--- src/rtl/preamble_frame_sequencer.sv ---
// Transmit-frame scheduler: preamble restart, preamble, sync word, payload, guard.
// Drives the preamble generator's reset/enable and one 4-bit valid/ready symbol stream.
module preamble_frame_sequencer #(
  parameter int          PRE_LEN   = 256,
  parameter logic [31:0] SYNC_WORD = 32'h1ACFFC1D,
  parameter int          GUARD_LEN = 16,
  parameter int          LEN_W     = 12
) (
  input  logic             clk,
  input  logic             reset,
  input  logic             i_start,
  input  logic [LEN_W-1:0] i_frame_len,
  output logic             o_busy,
  output logic             o_done,
  output logic             o_pre_rst,
  output logic             o_pre_en,
  input  logic [3:0]       i_pre_sym,
  input  logic [3:0]       i_pl_data,
  input  logic             i_pl_valid,
  output logic             o_pl_ready,
  output logic [3:0]       o_out_data,
  output logic             o_out_valid,
  input  logic             i_out_ready,
  output logic             o_out_sof,
  output logic             o_out_eof,
  output logic             o_underrun
);

  localparam int LEN_MAX = (1 << LEN_W) - 1;
  localparam int MAX_A   = (PRE_LEN > LEN_MAX) ? PRE_LEN : LEN_MAX;
  localparam int MAX_B   = (GUARD_LEN > MAX_A) ? GUARD_LEN : MAX_A;
  localparam int MAX_C   = (MAX_B > 8) ? MAX_B : 8;
  localparam int CNT_W   = $clog2(MAX_C + 1);

  localparam logic [CNT_W-1:0] PRE_LAST   = CNT_W'(PRE_LEN - 1);
  localparam logic [CNT_W-1:0] SYNC_LAST  = CNT_W'(7);
  localparam logic [CNT_W-1:0] GUARD_LAST = CNT_W'((GUARD_LEN > 0) ? GUARD_LEN - 1 : 0);
  localparam bit               HAS_GUARD  = (GUARD_LEN > 0);

  typedef enum logic [2:0] {
    S_IDLE,
    S_PRE_RST,
    S_PREAMBLE,
    S_SYNC,
    S_PAYLOAD,
    S_GUARD
  } state_t;

  state_t           r_state, w_state_nxt;
  logic [CNT_W-1:0] r_cnt, w_cnt_nxt;
  logic [LEN_W-1:0] r_len, w_len_nxt;
  logic [CNT_W-1:0] w_cnt_inc;
  logic [CNT_W-1:0] w_len_ext;
  logic [3:0]       w_sync_nib;
  logic             w_last;

  assign w_cnt_inc = r_cnt + CNT_W'(1);
  assign w_len_ext = CNT_W'(r_len);

  // Sync word goes out MSB nibble first, indexed by the beat counter.
  always_comb begin
    w_sync_nib = SYNC_WORD[31:28];
    case (r_cnt[2:0])
      3'd0: w_sync_nib = SYNC_WORD[31:28];
      3'd1: w_sync_nib = SYNC_WORD[27:24];
      3'd2: w_sync_nib = SYNC_WORD[23:20];
      3'd3: w_sync_nib = SYNC_WORD[19:16];
      3'd4: w_sync_nib = SYNC_WORD[15:12];
      3'd5: w_sync_nib = SYNC_WORD[11:8];
      3'd6: w_sync_nib = SYNC_WORD[7:4];
      3'd7: w_sync_nib = SYNC_WORD[3:0];
      default: w_sync_nib = SYNC_WORD[31:28];
    endcase
  end

  always_ff @(posedge clk) begin
    if (reset) begin
      r_state <= S_IDLE;
      r_cnt   <= '0;
      r_len   <= '0;
    end else begin
      r_state <= w_state_nxt;
      r_cnt   <= w_cnt_nxt;
      r_len   <= w_len_nxt;
    end
  end

  always_comb begin
    w_state_nxt = r_state;
    w_cnt_nxt   = r_cnt;
    w_len_nxt   = r_len;
    w_last      = 1'b0;
    o_busy      = (r_state != S_IDLE);
    o_pre_rst   = reset;
    o_pre_en    = 1'b0;
    o_pl_ready  = 1'b0;
    o_out_data  = 4'h0;
    o_out_valid = 1'b0;
    o_out_sof   = 1'b0;
    o_out_eof   = 1'b0;
    o_underrun  = 1'b0;

    case (r_state)
      S_IDLE: begin
        if (i_start) begin
          w_len_nxt   = i_frame_len;
          w_cnt_nxt   = '0;
          w_state_nxt = S_PRE_RST;
        end
      end

      S_PRE_RST: begin
        o_pre_rst   = 1'b1;
        w_cnt_nxt   = '0;
        w_state_nxt = S_PREAMBLE;
      end

      // Generator only advances on accepted beats so a stalled symbol holds.
      S_PREAMBLE: begin
        o_out_valid = 1'b1;
        o_out_data  = i_pre_sym;
        o_pre_en    = i_out_ready;
        o_out_sof   = (r_cnt == '0);
        if (i_out_ready) begin
          if (r_cnt == PRE_LAST) begin
            w_cnt_nxt   = '0;
            w_state_nxt = S_SYNC;
          end else begin
            w_cnt_nxt = w_cnt_inc;
          end
        end
      end

      S_SYNC: begin
        o_out_valid = 1'b1;
        o_out_data  = w_sync_nib;
        w_last      = (r_cnt == SYNC_LAST);
        o_out_eof   = w_last && (r_len == '0) && !HAS_GUARD;
        if (i_out_ready) begin
          if (w_last) begin
            w_cnt_nxt = '0;
            if (r_len != '0)
              w_state_nxt = S_PAYLOAD;
            else if (HAS_GUARD)
              w_state_nxt = S_GUARD;
            else
              w_state_nxt = S_IDLE;
          end else begin
            w_cnt_nxt = w_cnt_inc;
          end
        end
      end

      // Zero-latency pass-through; an empty source stalls the frame, no filler.
      S_PAYLOAD: begin
        o_out_valid = i_pl_valid;
        o_out_data  = i_pl_data;
        o_pl_ready  = i_pl_valid & i_out_ready;
        o_underrun  = ~i_pl_valid & i_out_ready;
        w_last      = (w_cnt_inc == w_len_ext);
        o_out_eof   = w_last && !HAS_GUARD && i_pl_valid;
        if (i_pl_valid && i_out_ready) begin
          if (w_last) begin
            w_cnt_nxt   = '0;
            w_state_nxt = HAS_GUARD ? S_GUARD : S_IDLE;
          end else begin
            w_cnt_nxt = w_cnt_inc;
          end
        end
      end

      S_GUARD: begin
        o_out_valid = 1'b1;
        o_out_data  = 4'h0;
        w_last      = (r_cnt == GUARD_LAST);
        o_out_eof   = w_last;
        if (i_out_ready) begin
          if (w_last) begin
            w_cnt_nxt   = '0;
            w_state_nxt = S_IDLE;
          end else begin
            w_cnt_nxt = w_cnt_inc;
          end
        end
      end

      default: begin
        w_cnt_nxt   = '0;
        w_state_nxt = S_IDLE;
      end
    endcase

    o_done = o_out_eof & o_out_valid & i_out_ready;
  end

endmodule
--- config.mk ---
export PLATFORM = ihp-sg13g2
export DESIGN_NAME = preamble_frame_sequencer
export DESIGN_NICKNAME = d
export VERILOG_FILES = /design/src/rtl/preamble_frame_sequencer.sv
export SDC_FILE = /design/constraint.sdc
export NUM_CORES = 1
export LEC_CHECK = 0
export BUFFER_PORTS_ARGS = -buffer_cell sg13g2_buf_2
export CORE_ASPECT_RATIO = 1.75
export CORE_UTILIZATION = 45
export DETAILED_ROUTE_END_ITERATION = 6
export PLACE_DENSITY = 0.66
export SYNTH_ARGS = -nofsm -noshare
export SYNTH_HDL_FRONTEND = slang
export SYNTH_SLANG_ARGS = --single-unit
--- constraint.sdc ---
create_clock -name clk -period 2.8 [get_ports clk]
set_clock_uncertainty 0.15 [all_clocks]
set_input_delay 0.14 -clock clk [delete_from_list [all_inputs] [get_ports clk]]
set_output_delay 0.14 -clock clk [all_outputs]
set_load 0.02 [all_outputs]
### After elaboration in Yosys (flattened, before gate mapping)

Memory sizes are Yosys's and may differ from the RTL's. A register that Yosys moved wholly into a read port is not among the register bits.
Cells that the tools add are included.

* output and inout bits: 13
* register bits after elaboration: 27
* memories kept: 1
* memory bits (read-only): 32
* logic and storage cells: 68
* input bits: 25

Memory list
* (name not given): words 8, width 4, read ports 1, clocked after Yosys merged registers in 1, wr ports 0, line 63 `case (r_cnt[2:0])`

* reduce and logical (&&, ||, !) cells: 9
* bitwise logic cells: 5
* mux-type cells: 31
* eq/ne operators: 18
* $add $sub $neg: 1

Operator list (count)
* 12-bit two-way mux: 9
* 12-bit one-hot mux with 5 select lines: 1
* 3-bit two-way mux: 11
* 2-bit inequality test (second input constant): 9
* 3-bit one-hot mux with 6 select lines: 1
* 12-bit by 1-bit adder with 12-bit output (second input constant): 1
* 12-bit equality test: 1
* 12-bit by 3-bit equality test with 1-bit output (second input constant): 1
* 12-bit by 4-bit equality test with 1-bit output (second input constant): 1
* 12-bit by 8-bit equality test with 1-bit output (second input constant): 1
* 12-bit logical NOT: 1
* 4-bit one-hot mux with 3 select lines: 1
* 12-bit nonzero test: 1
* 9-bit AND reduction: 1
* 1-bit two-way mux: 7
* 3-bit by 2-bit equality test with 1-bit output (second input constant): 2
* 3-bit equality test (second input constant): 2
* 5-bit AND reduction: 1
* 1-bit AND: 4
* 3-bit by 1-bit equality test with 1-bit output (second input constant): 1
* 3-bit logical NOT: 1
* 3-bit nonzero test: 1
* 3-bit OR reduction: 1
* 1-bit one-hot mux with 2 select lines: 1
* 3 further kinds: 3

### Logic depth before layout (Yosys ltp)

Gate-level depths: netlist of run 1.

* depth in word-level cells: 7
* gate-level depth with buffers: 10
* mapped depth without buffers: 8

### Worst setup path before layout of run 1

OpenSTA, ideal clock, no wires.

* path kind: reg2reg
* start point: register r_cnt[3]
* end point: register r_cnt[11]
* buffers on the path: 2
* setup time: 122 ps
* arrival: 1459 ps
* period minus slack after synthesis: 1732 ps
* data required time: 2528 ps
* cell stages (with the launch flop): 11
* setup slack: 1068 ps
* cell sequence: dfrbpq_1 and4_1 buf_2 nand4_1 mux2_1 or3_1 or3_1 a21oi_2 buf_8 o21ai_1 nor2b_1

* cells in the longest elaborated chain, start to end: 5
* elaborated cells on any way between the ends: 14
* those cells by class: add/sub: 1; eq/ne: 4; mux: 9

RTL lines
* start: declaration: line 50 `logic [CNT_W-1:0] r_cnt, w_cnt_nxt;`
* start signal: assignment: line 83 `r_cnt <= w_cnt_nxt;`
* 12-bit by 1-bit adder with 12-bit output: line 57 `assign w_cnt_inc = r_cnt + CNT_W'(1);`
* 12-bit equality test: line 160 `w_last = (w_cnt_inc == w_len_ext);`
* 12-bit two-way mux: line 163 `if (w_last) begin`
* 12-bit two-way mux: line 162 `if (i_pl_valid && i_out_ready) begin`
* 12-bit one-hot mux with 5 select lines (*): line 103 `case (r_state)`

Mark *: on every way between the ends. The rest lies on a longest branch, timed or not. The select of a mux whose other input is x is not followed.
A chain may end at the register's enable or synchronous reset.

### Final worst setup path of run 1

* start point: register r_cnt[1]
* end point: register r_cnt[2]

Same word-level chain as after synthesis.

==> impl_metrics.py, run 1 <==
metrics = {
    "run_status": {
        "status": "complete, no violations",
    },
    "timing": {
        "period_share_pct": 80.8,
        "holdWs_ns": 0.107,
        "slew_headroom_pct": 86.2,
        "fin_crit_ns": 2.26,
        "tns_ns": 0,
        "drv_fanout": 0,
        "drv_slew": 0,
        "finalHoldViolCount": 0,
        "tightestPinTransition_ns": 0.346,
        "setup_viol": 0,
        "fmax_mhz": 442,
        "grt_setup_unrepaired": "no",
    },
    "floorplanning": {
        "dieArea_um2": 17300,
        "die_x_um": 107,
        "design.portCount": 38,
        "die_h_um": 162,
        "floorplan.initialDensity_pct": 45.8,
        "rows": 33,
        "tap_cells": 0,
        "core_area_um2": 8980,
    },
    "clock_tree": {
        "cts_sinks": 31,
        "h-tree-depth": 3,
        "cts_tree": "built",
        "cts_setup_buffers": 0,
        "clk_pin_slew_ns": 0.04,
        "root_buffer": "buf_4",
        "clk_path_buf_depth": 2,
        "cts_resized": 0,
        "clk_latency_ns": 0.22,
        "cts_buffers": 9,
    },
    "setup_path": {
        "crit_chain": "nand4_1 > nor3_2 > a22oi_1 > or3_1 > or3_1 > a21oi_2 > buf_1 > buf_1 > or3_1 > a21oi_1",
        "crit_path_max_incr_delay_ns": 0.29,
        "crit_fanout": 8,
        "slowest_stage": "nand4_1",
        "cp-end-kind": "register",
        "crit_path_start_kind": "register",
        "path_class": "register to register",
        "critPathMostFrequentCell": "or3_1",
        "cp_data_required_time_ns": 2.75,
        "crit_arrival_ns": 2.21,
    },
    "routing": {
        "ant_nets": 0,
        "wl_metal2_um": 4800,
        "drc": 0,
        "wl_metal4_um": 502,
        "dr_total_vias": 2385,
        "routed_wl_um": 8620,
        "metal3_length_um": 3320,
        "first_pass_iters": 5,
        "via_per_inst": 6.05,
        "drt_iter0_drc": 194,
        "post_drt_wl_per_cell_um": 21.9,
    },
    "synthesis": {
        "yosys_warnings": 1,
        "ys_seq_area_share_pct": 36.9,
        "synthesis.area_um2": 4120,
        "synth_top_area_share_pct": 36.9,
        "synth_area_leaders": "dfrbpq_1 37%, nand2_1 8.6%, a21oi_1 5.3%, a221oi_1 4.2%, nor2_1 3.3%",
        "avgSynthCellArea_um2": 13.6,
        "synthCells": 302,
        "synth_flop_cell": "dfrbpq_1",
        "synth.ff_latch_count": 31,
        "ys_types": 31,
        "synth_largest_area_cell": "dfrbpq_1",
    },
    "pwr": {
        "p_clk_share_pct": 15.3,
        "p_leak_nw": 268,
        "p_int_mw": 1.01,
        "switchingPower_uw": 446,
        "swShare_pct": 30.7,
        "seqPwrFrac_pct": 49.5,
        "ir_worst_vdd_mv": 2.28,
        "pwr-share-comb_pct": 35.1,
        "cellPowerDensity_nw_per_um2": 290,
    },
    "finish": {
        "areaGrowthSynthToFinish_pct": 21.6,
        "fin_util_pct": 55.7,
        "fillCellCount": 526,
        "diodes": 0,
        "layout-drive-gt1-share_pct": 12.2,
        "fin_nets": 420,
        "final_cell_mix": "49 x nand2_1, 37 x buf_2, 31 x dfrbpq_1, 31 x tiehi, 24 x a21oi_1",
        "layout_commonest_cell": "nand2_1",
    },
    "worst_hold_path": {
        "min_path_type": "input pin to register",
    },
    "placement": {
        "gp_congestion": 0.456,
        "io_buffers": 37,
        "dp_hpwl_um": 6890,
    },
    "grt": {
        "grt_pass1_wl_um": 13800,
        "grt.overflow.total": 0,
        "grt_max_degree": 9,
        "grt_util_all_layers_pct": 7.20,
        "grt_antenna_before_repair": 0,
        "grt_pass1_vias": 2268,
    },
    "flow_run": {
        "cap_violations": 0,
    },
}
## metal layers
layer | track usage (%) | share of wire, %
Metal5 | 0 | 0
Metal4 | 0.0802 | 5.8
Metal3 | 9.75 | 38
Metal2 | 20.0 | 56
## cells by family (layout without fill, tap and decap cells)
logic type             count (synthesis)  in the layout  synth area share (%)
XOR/XNOR                              11             11                  3.88
other                                  1             31                 0.176
AND/OR/NAND/NOR                      146            146                  31.2
flip-flops                            31             31                  36.9
AO/OA/AOI/OAI                         70             70                  18.4
multiplexers                           7              7                  3.09
buffers and inverters                 36             98                  6.35
## layout make-up
cell class                 instances  area, µm²  share of cell area [%]
multi-input combinational        234       2330                    46.6
clock inverter                     1       5.44                   0.109
sequential                        31       1520                    30.3
timing repair buffer              72        708                    14.1
tie                               31        225                    4.50
clock buffer                       9        131                    2.61
inverter                          16       87.1                    1.74
## power by group through the flow
| stage | Sequential [mW] | Clock, mW | Combinational [mW] |
|---|---|---|---|
| 3_3_place_gp | 0.725 | 0 | 0.494 |
| 6_report | 0.720 | 0.223 | 0.511 |
| 4_1_cts | 0.720 | 0.232 | 0.510 |
| 3_5_place_dp | 0.727 | 0 | 0.495 |
| 2_1_floorplan | 0.714 | 0 | 0.367 |
| 5_1_grt | 0.726 | 0.245 | 0.571 |
## synth_stat cells, types with 2 or more instances
| cell | count |
|---|---|
| a21o_1 | 10 |
| a21oi_1 | 24 |
| a221oi_1 | 12 |
| a22oi_1 | 9 |
| and2_1 | 7 |
| and3_1 | 2 |
| buf_1 | 15 |
| buf_2 | 3 |
| dfrbpq_1 | 31 |
| inv_1 | 16 |
| mux2_1 | 7 |
| nand2_1 | 49 |
| nand2b_1 | 10 |
| nand3_1 | 7 |
| nand3b_1 | 3 |
| nand4_1 | 8 |
| nor2_1 | 19 |
| nor2b_1 | 9 |
| nor3_1 | 12 |
| nor4_1 | 7 |
| o21ai_1 | 14 |
| or2_1 | 4 |
| or3_1 | 7 |
| xnor2_1 | 5 |
| xor2_1 | 6 |
## flip-flops by register name, summed over array words and instances (netlist names)
name / count
r_cnt: 12
r_len: 12
r_state: 3
w_sync_nib: 4
## worst max-delay path, delay by kind of cell (launching register included)
family	cells	cell delay, ns
AND/OR/NAND/NOR	5	1.06
buffers and inverters	2	0.34
AO/OA/AOI/OAI	3	0.32
flip-flops	1	0.27
## stage by stage
stage	setup slack [ns]	cells	instance area (µm²)	power (mW)
3_3_place_gp	0.647	371	4660	1.22
6_report	0.539	394	5000	1.45
5_1_grt	0.355	394	5000	1.54
4_1_cts	0.537	394	5000	1.46
3_5_place_dp	0.578	371	4660	1.22
2_1_floorplan	1.07	332	4330	1.08
## repair_timing
item	CTS	global route
hold endpoints to repair	13	0
setup endpoints to repair	0	0
hold buffers	13	0
## worst paths after layout
kind,startpoint,endpoint,slack [ns],cells past startpoint
worst min-delay path,i_start,r_len[2],0.11,4
worst max register to register,r_cnt[1],r_cnt[2],0.54,10
worst min register to register,r_len[0],r_len[0],0.17,2
worst max-delay path,r_cnt[1],r_cnt[2],0.54,10
Power figures use the tool's default switching activity.
==> inputs of run 2 (changes only) <==
clock period = 2.16 ns   (was 2.8 ns; I/O delays follow)
==> run 2 against run 1 <==
Sequential share of layout area down 0.38 points; die area unchanged; first-iteration DRC count up 15%; highest routed layer is now Metal5; critical endpoint unchanged; combinational power up 33%; wire length up 4.1%; cell area up 1.3%; critical path depth down 1; sequential power up 30%; fmax up 13%; global-route usage up 0.49 points.
==> impl_metrics.py, run 2 (same netlist as run 1, synthesis figures left out) <==
metrics = {
    "grt": {
        "grt_pass1_wl_um": 14600,
        "grt_pass1_vias": 2315,
        "grt_antenna_before_repair": 0,
        "grt.overflow.total": 0,
        "grt_util_all_layers_pct": 7.69,
        "grt_max_degree": 9,
    },
    "pwr": {
        "seqPwrFrac_pct": 49.1,
        "total_power_mw": 1.90,
        "p_int_mw": 1.32,
        "switchingPower_uw": 588,
        "ir_worst_vdd_mv": 2.79,
        "cellPowerDensity_nw_per_um2": 376,
        "p_leak_nw": 259,
        "pwr-share-comb_pct": 35.7,
        "p_clk_share_pct": 15.2,
        "swShare_pct": 30.9,
    },
    "placement": {
        "dp_hpwl_um": 7150,
        "gp_congestion": 0.457,
        "dp_slack_ns": 0.178,
        "io_buffers": 37,
        "place_area_um2": 4720,
    },
    "setup_path": {
        "path_class": "register to register",
        "crit_family": "simple AND/OR/NAND/NOR gates",
        "cp-end-kind": "register",
        "crit_buf_inv": 1,
        "crit_fanout": 7,
        "crit_chain": "and4_1 > nand4_1 > mux2_1 > or3_1 > or3_1 > a21oi_2 > buf_2 > or3_1 > a21oi_1",
        "crit_arrival_ns": 1.95,
        "cp_data_required_time_ns": 2.11,
        "r2r_start": "r_cnt[3]",
        "crit_path_max_incr_delay_ns": 0.26,
        "crit_path_start_kind": "register",
        "slowest_stage": "and4_1",
        "critPathMostFrequentCell": "or3_1",
        "cp-startpoint": "r_cnt[3]",
    },
    "clock_tree": {
        "cts_resized": 0,
        "cts_tree": "built",
        "cts_setup_buffers": 0,
        "root_buffer": "buf_4",
        "cts_sinks": 31,
        "clk_pin_slew_ns": 0.04,
        "clk_latency_ns": 0.22,
        "cts_buffers": 9,
        "h-tree-depth": 3,
        "holdBufCountCts": 13,
        "clk_path_buf_depth": 2,
    },
    "floorplanning": {
        "core_area_um2": 8980,
        "tap_cells": 0,
        "dieArea_um2": 17300,
        "die_x_um": 107,
        "design.portCount": 38,
        "die_h_um": 162,
        "floorplan.initialDensity_pct": 45.8,
        "rows": 33,
    },
    "routing": {
        "wl_metal2_um": 5090,
        "post_drt_wl_per_cell_um": 22.3,
        "routed_wl_um": 8970,
        "first_pass_iters": 4,
        "drt_iter0_drc": 224,
        "drc": 0,
        "dr_total_vias": 2363,
        "wl_metal4_um": 536,
        "metal3_length_um": 3340,
        "ant_nets": 0,
        "via_per_inst": 5.88,
    },
    "finish": {
        "areaGrowthSynthToFinish_pct": 23.1,
        "final_cell_mix": "49 x nand2_1, 40 x buf_2, 31 x dfrbpq_1, 31 x tiehi, 27 x buf_1",
        "diodes": 0,
        "layout_commonest_cell": "nand2_1",
        "design_area_um2": 5070,
        "layout-drive-gt1-share_pct": 12.7,
        "fin_nets": 428,
        "fin_util_pct": 56.4,
    },
    "timing": {
        "fin_crit_ns": 2.00,
        "tns_ns": 0,
        "drv_slew": 0,
        "period_share_pct": 92.7,
        "grt_setup_unrepaired": "no",
        "tightestPinTransition_ns": 0.460,
        "fmax_mhz": 500,
        "finalHoldViolCount": 0,
        "timing.final.ws_setup_ns": 0.158,
        "drv_fanout": 0,
        "slew_headroom_pct": 81.7,
        "setup_viol": 0,
    },
    "worst_hold_path": {
        "hold_start": "i_start",
        "min_path_type": "input pin to register",
    },
    "flow_run": {
        "cap_violations": 0,
    },
    "run_status": {
        "status": "complete, no violations",
    },
}
[run 2: stage by stage]
step	cells	hold slack [ns]
global route	402	0.0774
floorplan	332	0.0638
detailed placement	379	0.132
CTS	402	0.0634
finish	402	0.0737
global placement	379	0.128
[run 2: worst min-delay path: stages]
cell and delay, ns:
buf_2 0.08, and2_1 0.12, nand2_1 0.05, a21oi_1 0.04
[run 2: worst paths after layout]
kind | to | slack [ns] | depth (start not counted)
hold reg to reg | r_len[11] | 0.17 | 2
setup reg to reg | r_cnt[2] | 0.16 | 9
setup / recovery | r_cnt[2] | 0.16 | 9
hold / removal | r_len[2] | 0.07 | 4
[run 2: cell type report]
cell class | count | area [µm²]
Fill cell | 546 | 3910
Tie cell | 31 | 225
Inverter | 16 | 87.1
Clock inverter | 1 | 5.44
Timing Repair Buffer | 80 | 771
Clock buffer | 9 | 131
Sequential cell | 31 | 1520
Multi-Input combinational cell | 234 | 2330
[run 2: power groups by stage]
stage | Clock (mW) | Combinational, mW | Sequential [mW]
after floorplan | 0 | 0.476 | 0.926
after global placement | 0 | 0.659 | 0.944
after detailed placement | 0 | 0.664 | 0.945
after CTS | 0.302 | 0.680 | 0.935
after global routing | 0.326 | 0.764 | 0.944
final | 0.290 | 0.680 | 0.935
[run 2: per-layer routing]
metal   vias to the layer above  global-route usage [%]  share of wire (%)
Metal1                     1251                       -                  -
Metal2                     1032                    21.6                 57
Metal3                       78                    9.77                 37
Metal4                        2                   0.588                6.0
Metal5                        -                       0              0.033
==> inputs of run 3 (changes only) <==
clock period = 2.6 ns   (was 2.16 ns; I/O delays follow)
==> run 3 against run 2 <==
Cell area is 1.3% lower; first-iteration DRC count is 38% lower; utilization shrank 0.71 points; hold slack better by 0.025 ns; count of clock-buffer cells in the layout did not move; clock power is 18% lower; die area stayed put; sequential power down 17%; global-route usage decreased by 0.54 points; critical path type unchanged; critical endpoint is now w_sync_nib[0]; largest power group unchanged.
==> impl_metrics.py, run 3 (same netlist as run 1, synthesis figures left out) <==
metrics = {
    "run_status": {
        "status": "complete, no violations",
    },
    "timing": {
        "fmax_mhz": 451,
        "grt_setup_unrepaired": "no",
        "tns_ns": 0,
        "period_share_pct": 85.2,
        "slew_headroom_pct": 87.1,
        "finalHoldViolCount": 0,
        "tightestPinTransition_ns": 0.324,
        "fin_crit_ns": 2.22,
        "timing.final.ws_setup_ns": 0.384,
        "setup_viol": 0,
        "drv_slew": 0,
        "drv_fanout": 0,
    },
    "clock_tree": {
        "cts_buffers": 9,
        "h-tree-depth": 3,
        "clk_path_buf_depth": 2,
        "clk_latency_ns": 0.22,
        "cts_tree": "built",
        "cts_sinks": 31,
        "root_buffer": "buf_4",
        "clk_pin_slew_ns": 0.04,
    },
    "setup_path": {
        "critPathMostFrequentCell": "or3_1",
        "path_class": "register to register",
        "crit_path_max_incr_delay_ns": 0.33,
        "cp-end-kind": "register",
        "cp_data_required_time_ns": 2.53,
        "slowest_stage": "nand4_1",
        "crit_arrival_ns": 2.14,
        "crit_fanout": 8,
        "crit_chain": "nand4_1 > nor3_2 > a22oi_1 > or3_1 > or3_1 > a21oi_2 > buf_1 > nor4_1 > a221oi_1",
        "crit_path_start_kind": "register",
    },
    "floorplanning": {
        "rows": 33,
        "design.portCount": 38,
        "die_x_um": 107,
        "core_area_um2": 8980,
        "floorplan.initialDensity_pct": 45.8,
        "dieArea_um2": 17300,
        "tap_cells": 0,
        "die_h_um": 162,
    },
    "finish": {
        "fin_nets": 420,
        "layout_commonest_cell": "nand2_1",
        "final_cell_mix": "49 x nand2_1, 37 x buf_2, 31 x dfrbpq_1, 31 x tiehi, 24 x a21oi_1",
        "areaGrowthSynthToFinish_pct": 21.6,
        "diodes": 0,
        "instances_no_fill": 394,
        "fillCellCount": 541,
        "design_area_um2": 5000,
        "layout-drive-gt1-share_pct": 12.2,
    },
    "pwr": {
        "p_int_mw": 1.08,
        "p_leak_nw": 265,
        "p_clk_share_pct": 15.2,
        "swShare_pct": 30.6,
        "seqPwrFrac_pct": 49.7,
        "switchingPower_uw": 478,
        "ir_worst_vdd_mv": 3.44,
        "pwr-share-comb_pct": 35.0,
        "cellPowerDensity_nw_per_um2": 312,
    },
    "routing": {
        "routed_wl_um": 8480,
        "via_per_inst": 5.86,
        "post_drt_wl_per_cell_um": 21.5,
        "first_pass_iters": 4,
        "ant_nets": 0,
        "dr_total_vias": 2308,
        "drt_iter0_drc": 138,
        "drc": 0,
    },
    "worst_hold_path": {
        "min_path_type": "input pin to register",
    },
    "grt": {
        "grt_antenna_before_repair": 0,
        "grt_util_all_layers_pct": 7.15,
        "grt_pass1_wl_um": 13900,
        "grt.overflow.total": 0,
        "grt_max_degree": 9,
        "grt_pass1_vias": 2303,
    },
    "placement": {
        "gp_congestion": 0.455,
        "placedCellCount": 371,
        "dp_slack_ns": 0.442,
        "dp_hpwl_um": 6870,
        "place_area_um2": 4660,
        "io_buffers": 37,
    },
    "flow_run": {
        "cap_violations": 0,
    },
}
==> run 3: changes by cell type in the layout (fill, tap and decap cells not counted), sizes merged <==
cell / change
buf: -8
==> run 3: through the flow <==
| stage | util, % | total power [mW] | hold slack [ns] |
|---|---|---|---|
| 3_3_place_gp | 51.8 | 1.31 | 0.133 |
| 6_report | 55.7 | 1.56 | 0.0985 |
| 2_1_floorplan | - | 1.16 | 0.0858 |
| 4_1_cts | 55.7 | 1.57 | 0.0941 |
| 5_1_grt | 55.7 | 1.66 | 0.122 |
| 3_5_place_dp | 51.8 | 1.32 | 0.138 |
==> run 3: path summary, 6_finish.rpt <==
check | end | cells past startpoint | start | slack (ns)
worst min-delay path | r_len[3] | 4 | i_start | 0.1
worst max-delay path | w_sync_nib[0] | 9 | r_cnt[1] | 0.38
worst max register to register | w_sync_nib[0] | 9 | r_cnt[1] | 0.38
worst min register to register | r_len[0] | 2 | r_len[0] | 0.17
==> run 3: power groups by stage <==
stage               combinational [mW]  sequential [mW]  clock [mW]
floorplan                        0.395            0.769           0
global placement                 0.530            0.782           0
detailed placement               0.533            0.785           0
CTS                              0.546            0.777       0.246
global route                     0.610            0.783       0.266
finish                           0.546            0.776       0.238
==> run 3: layout make-up <==
class / count / area [µm²] / share of cell area [%]
Clock buffer: 9 / 131 / 2.61
Clock inverter: 1 / 5.44 / 0.109
Sequential cell: 31 / 1520 / 30.3
Multi-Input combinational cell: 234 / 2330 / 46.6
Timing Repair Buffer: 72 / 708 / 14.1
Inverter: 16 / 87.1 / 1.74
Tie cell: 31 / 225 / 4.50
==> run 3: layer usage <==
metal	up-vias	wire (µm)	global-route usage (%)
Metal1	1240	-	-
Metal2	991	4790	20.0
Metal3	77	3210	9.36
Metal4	0	477	0.267
Metal5	-	0	0
==> run 3: repair_timing <==
item,in CTS,in global routing
setup buffers,0,0
resized for setup,0,0
hold endpoints to repair,14,0
hold buffers,13,0
==> run 3: worst max-delay path, delay by kind of cell, from the launching register on <==
kind / cells / cell delay (ns)
flip-flops: 1 / 0.26
AO/OA/AOI/OAI: 3 / 0.41
AND/OR/NAND/NOR: 5 / 1.06
buffers and inverters: 1 / 0.18
